### config.mk
export PLATFORM = asap7
export DESIGN_NAME = regfile_wb_arbiter
export DESIGN_NICKNAME = d
export VERILOG_FILES = /design/src/rtl/regfile_wb_arbiter.sv
export SDC_FILE = /design/constraint.sdc
export NUM_CORES = 1
export LEC_CHECK = 0
export ABC_AREA = 1
export CAP_MARGIN = 10
export CORE_AREA = 2.5 2.5 21.1 21.3
export CORNER = BC
export CTS_BUF_LIST = BUFx2_ASAP7_75t_R BUFx4_ASAP7_75t_R BUFx8_ASAP7_75t_R
export CTS_CLUSTER_DIAMETER = 40
export DETAILED_ROUTE_END_ITERATION = 6
export DIE_AREA = 0 0 23.6 23.8
export DONT_BUFFER_PORTS = 1
export GPL_TIMING_DRIVEN = 0
export PLACE_DENSITY = 0.69
export SLEW_MARGIN = 25
export SYNTH_ARGS = -nofsm -noshare
export SYNTH_HDL_FRONTEND = slang
export SYNTH_SLANG_ARGS = --single-unit
### constraint.sdc
# times in ps, capacitances in fF
create_clock -name clk -period 193 [get_ports clk]
set_input_delay 0 -clock clk [delete_from_list [all_inputs] [get_ports clk]]
set_output_delay 0 -clock clk [all_outputs]
set_load 1 [all_outputs]
### src/rtl/regfile_wb_arbiter.sv
`default_nettype none
// ============================================================================
// regfile_wb_arbiter: ALU / load-return writeback arbiter, pending-load scoreboard
// Revision: 1.0
// ============================================================================
module regfile_wb_arbiter #(
  parameter int DEPTH        = 4,
  parameter int STARVE_LIMIT = 4
) (
  input  logic                    clk,
  input  logic                    rst,
  input  logic                    alu_valid,
  input  logic [4:0]              alu_rd,
  input  logic [31:0]             alu_data,
  output logic                    alu_ready,
  input  logic                    mem_valid,
  input  logic [4:0]              mem_rd,
  input  logic [31:0]             mem_data,
  output logic                    mem_ready,
  input  logic [4:0]              q_a,
  input  logic [4:0]              q_b,
  output logic                    pend_a,
  output logic                    pend_b,
  output logic                    load,
  output logic [4:0]              dest,
  output logic [31:0]             in,
  output logic [$clog2(DEPTH):0]  count
);

  localparam int PW = $clog2(DEPTH);
  localparam int CW = PW + 1;
  localparam int SW = $clog2(STARVE_LIMIT + 1);
  localparam logic [CW-1:0] DEPTH_C = CW'(DEPTH);
  localparam logic [SW-1:0] LIMIT_C = SW'(STARVE_LIMIT);

  logic [4:0]       rd_q   [DEPTH];
  logic [31:0]      data_q [DEPTH];
  logic [DEPTH-1:0] vld_q;

  logic [PW-1:0] head_q, head_d;
  logic [PW-1:0] tail_q, tail_d;
  logic [CW-1:0] count_q, count_d;
  logic [SW-1:0] starve_q, starve_d;
  logic          load_q, load_d;
  logic [4:0]    dest_q, dest_d;
  logic [31:0]   in_q, in_d;

  logic w_nonempty;
  logic w_forced;
  logic w_alu_grant;
  logic w_pop;
  logic w_push;

  assign w_nonempty  = (count_q != '0);
  assign w_forced    = w_nonempty && (starve_q == LIMIT_C);
  assign alu_ready   = !w_forced;
  // Full-ness is judged on current occupancy, so a pop never frees a slot same-cycle.
  assign mem_ready   = (count_q < DEPTH_C);
  assign w_alu_grant = alu_valid && alu_ready;
  // count_q excludes this cycle's push, so a fresh entry cannot be popped yet.
  assign w_pop       = !w_alu_grant && w_nonempty;
  assign w_push      = mem_valid && mem_ready && (mem_rd != 5'd0);

  assign load  = load_q;
  assign dest  = dest_q;
  assign in    = in_q;
  assign count = count_q;

  always_comb begin
    pend_a = 1'b0;
    pend_b = 1'b0;
    for (int i = 0; i < DEPTH; i++) begin
      if (vld_q[i] && (q_a != 5'd0) && (rd_q[i] == q_a)) pend_a = 1'b1;
      if (vld_q[i] && (q_b != 5'd0) && (rd_q[i] == q_b)) pend_b = 1'b1;
    end
  end

  always_comb begin
    head_d  = head_q;
    tail_d  = tail_q;
    count_d = count_q + CW'(w_push) - CW'(w_pop);
    if (w_pop)  head_d = head_q + 1'b1;
    if (w_push) tail_d = tail_q + 1'b1;
  end

  always_comb begin
    starve_d = starve_q;
    if (!w_nonempty || w_pop) begin
      starve_d = '0;
    end else if (w_alu_grant && (starve_q != LIMIT_C)) begin
      starve_d = starve_q + 1'b1;
    end
  end

  always_comb begin
    load_d = 1'b0;
    dest_d = dest_q;
    in_d   = in_q;
    if (w_alu_grant) begin
      // An x0 ALU result consumes the grant but writes nothing.
      if (alu_rd != 5'd0) begin
        load_d = 1'b1;
        dest_d = alu_rd;
        in_d   = alu_data;
      end
    end else if (w_pop) begin
      load_d = 1'b1;
      dest_d = rd_q[head_q];
      in_d   = data_q[head_q];
    end
  end

  always_ff @(posedge clk) begin
    if (rst) begin
      head_q   <= '0;
      tail_q   <= '0;
      count_q  <= '0;
      starve_q <= '0;
      load_q   <= 1'b0;
      dest_q   <= '0;
      in_q     <= '0;
    end else begin
      head_q   <= head_d;
      tail_q   <= tail_d;
      count_q  <= count_d;
      starve_q <= starve_d;
      load_q   <= load_d;
      dest_q   <= dest_d;
      in_q     <= in_d;
    end
  end

  always_ff @(posedge clk) begin
    if (rst) begin
      vld_q <= '0;
    end else begin
      if (w_pop) vld_q[head_q] <= 1'b0;
      if (w_push) vld_q[tail_q] <= 1'b1;
    end
  end

  always_ff @(posedge clk) begin
    if (w_push && !rst) begin
      rd_q[tail_q]   <= mem_rd;
      data_q[tail_q] <= mem_data;
    end
  end

endmodule
`default_nettype wire

==> flow_summary.ini <==
[place]
io_buffers = 0
hpwlAfterDp_mm = 2.789
placedCellCount = 1582
globalplace.congestion = 0.5476
dp_slack_ps = -26.44

[sta]
setup_viol = 190
hold_slack_ps = 2.273
finalCritPeriodShare_pct = 108.1
clock_skew_ps = 5.713
slew_headroom_pct = 71.68
hold_violations = 0
fmax_mhz = 4794
tightest_slew_ps = 90.62
fin_ws_ps = -15.60
min_period_ps = 208.6
slew_viol_final = 0
rsz0062_at_grt = yes

[logic_synthesis]
synth_area_leaders = DFFHQNx1 (35%), NAND2x1 (19%), OAI21x1 (16%), NOR2x1 (8.2%), INVx1 (6.3%)
synth_most_common_cell = NAND2x1
async_reset_ff_share_pct = 0
yosysTopAreaCellShare_pct = 34.79
synth_top_area_cell = DFFHQNx1
syn_avg_cell_area_um2 = 0.1171
synth_nets = 1535
ys_seq_area_share_pct = 34.79
ys_ff_latch = 202
synth_common_cells = NAND2x1 (364), INVx1 (242), OAI21x1 (232)
synthCells = 1446
ys.flop_type = DFFHQNx1
synth_area_um2 = 169.3
synth.distinct_cells = 26
yosysWarningCount = 1

[pwr]
power_density_mw_per_mm2 = 36780
vdd_drop_max_mv = 9.429
totalPowerFinal_mw = 8.608
p_leak_nw = 164.7

[route]
firstDrtPassIters = 3
ant_nets = 0
routed_wl_mm = 4.481
drc = 0
num_vias = 13551
route.detailed.wl_per_inst_um = 2.090
drtIter0Drc = 183
viasPerCell = 6.320

[global_route]
grt_start_max_net_pins = 13
grt_first_pass_wirelength_mm = 6.362
grtUsageTotal_pct = 8.730
overflow = 0
first_global_vias = 12018

[floorplan]
die_y_um = 23.80
dieArea_um2 = 561.7
io-pin-count = 133
die_x_um = 23.60
start_util_pct = 49.79
row_count = 68
core-area_um2 = 340.1

[setup_path]
critPathKind = reg2reg
cp.arrival_ps = 271
r2r_cells = 8
cp.required_ps = 255
regToRegEndpoint = data_q[2][19]
worstPathMaxFanout = 7
cp.depth = 8
crit_family = simple AND/OR/NAND/NOR gates
max_stage_delay_ps = 59
cp_num_buf_inv = 2
start_kind = flop
cp_slowest_cell = DFFHQNx2
rr_startpoint = count[2]
critPathCaptureType = flop
rrSetupSlack_ps = -16
crit_chain = AND2x4, OAI21x1, NOR2x2, NAND2x2, BUFx6f, BUFx12f, NAND2x2, OAI21x1

[status]
status = finished, violations left
failed_checks = negative setup slack

[worst_hold_path]
hp-class = in2reg
min_to = in[7]
hold_path_depth = 9
hp-start = alu_data[7]

[cells_and_area]
layout.area.seq_um2 = 59.22
syn_to_final_growth_pct = 38.25
num-fill-cells = 1622
drive_above_1_share_pct = 40.79
final_cells = 2144
multi_input_area_um2 = 97.99
num_antenna_cells = 0
fin_nets = 2083

[cts]
clk_pin_slew_worst_paths_ps = 12
clkLatencyLatePin_ps = 74
htreeDepth = 1
cts_tree = done
cts.sinks = 202
numCtsBuffers = 25
clockBufferDepth = 3
cts_root_buf = BUFx4

[flow_run]
maxCapViolCount = 0
## worst max path at each step
stage,start,end,slack (ps)
finish,count[2],data_q[2][19],-16
CTS,count[2],count[1],-10
detailed placement,count[2],in[20],-26
floorplan,starve_q[0],count[1],-3
global placement,count[2],in[20],-25
global route,count[2],data_q[2][19],-18
## sequential cells by signal, summed over array words and instances (netlist names), named ones only
signal and cells:
count 3, dest 5, starve_q 3, in 32, load 1, vld_q 4
tail_q 2, rd_q 20, data_q 128, head_q 2
## tightest hold or removal path, delay by kind of cell
family                 cells  cell delay, ps
buffers and inverters      5              59
and+or+nand+nor            4              27
## timing repair
action / in CTS / in global routing
pin swaps: 15 / 53
setup endpoints to repair: 181 / 192
cloned: 12 / 9
hold buffers: 335 / 114
hold endpoints to repair: 201 / 37
gates resized for setup: 161 / 149
setup buffers: 36 / 18
## where the power goes
part	switching (mW)	total (mW)	internal, mW	leakage [nW]
registers	0.429	3.14	2.71	33.1
logic	2.35	4.17	1.82	127
clock network	0.575	1.29	0.720	4.71
## routing by layer
metal  vias to the layer above  track usage, %  routed length [um]
M1                        5470               -                   -
M2                        7294           19.82                1727
M3                         664           18.08                2158
M4                         123           2.344                 419
M5                           0           1.871                 175
M6                           0               0                   0
M7                           -               0                   0
## layout by cell type (no fill, tap or decap), types with 6 or more instances in the layout
master and count:
AND3x1 6, DFFHQNx1 180, NAND3x1 13, INVx1 236
DFFHQNx2 22, NAND2x2 71, BUFx3 43, NAND2x1 295
BUFx4f 8, AOI21x1 50, INVx2 8, BUFx6f 29
BUFx8 26, XOR2x2 26, BUFx2 489, BUFx12f 47
NOR2x1 126, AO21x1 41, NOR2x2 34, OAI21x1 232
## per-stage QoR
stage | utilization, % | cell area, um2 | TNS (ps)
finish | 68.83 | 234.1 | -1514
global route | 68.83 | 234.1 | -2448
CTS | 63.26 | 215.1 | -532.7
detailed placement | 50.96 | 173.3 | -1742
global placement | 50.96 | 173.3 | -1567
floorplan | - | 169.3 | -2.739
## cell type report
class	count	share of cell area [%]
multi-input cells	913	41.87
repair buffers	524	18.91
plain buffers	82	5.102
clock inverters	1	0.03115
inverters	246	4.672
flip-flops and latches	202	25.30
well taps	136	1.694
clock buffers	40	2.417
## logic make-up (layout without fill, tap and decap cells)
group / Yosys count / in the layout / share of synthesized area [%]
xor+xnor: 26 / 26 / 2.463
simple gates: 561 / 561 / 29.98
fa+ha+maj: 1 / 1 / 0.1206
compound gates: 325 / 325 / 21.69
buf+inv: 331 / 893 / 10.95
flops: 202 / 202 / 34.79
Note: power is estimated with default switching activity, not from simulation.
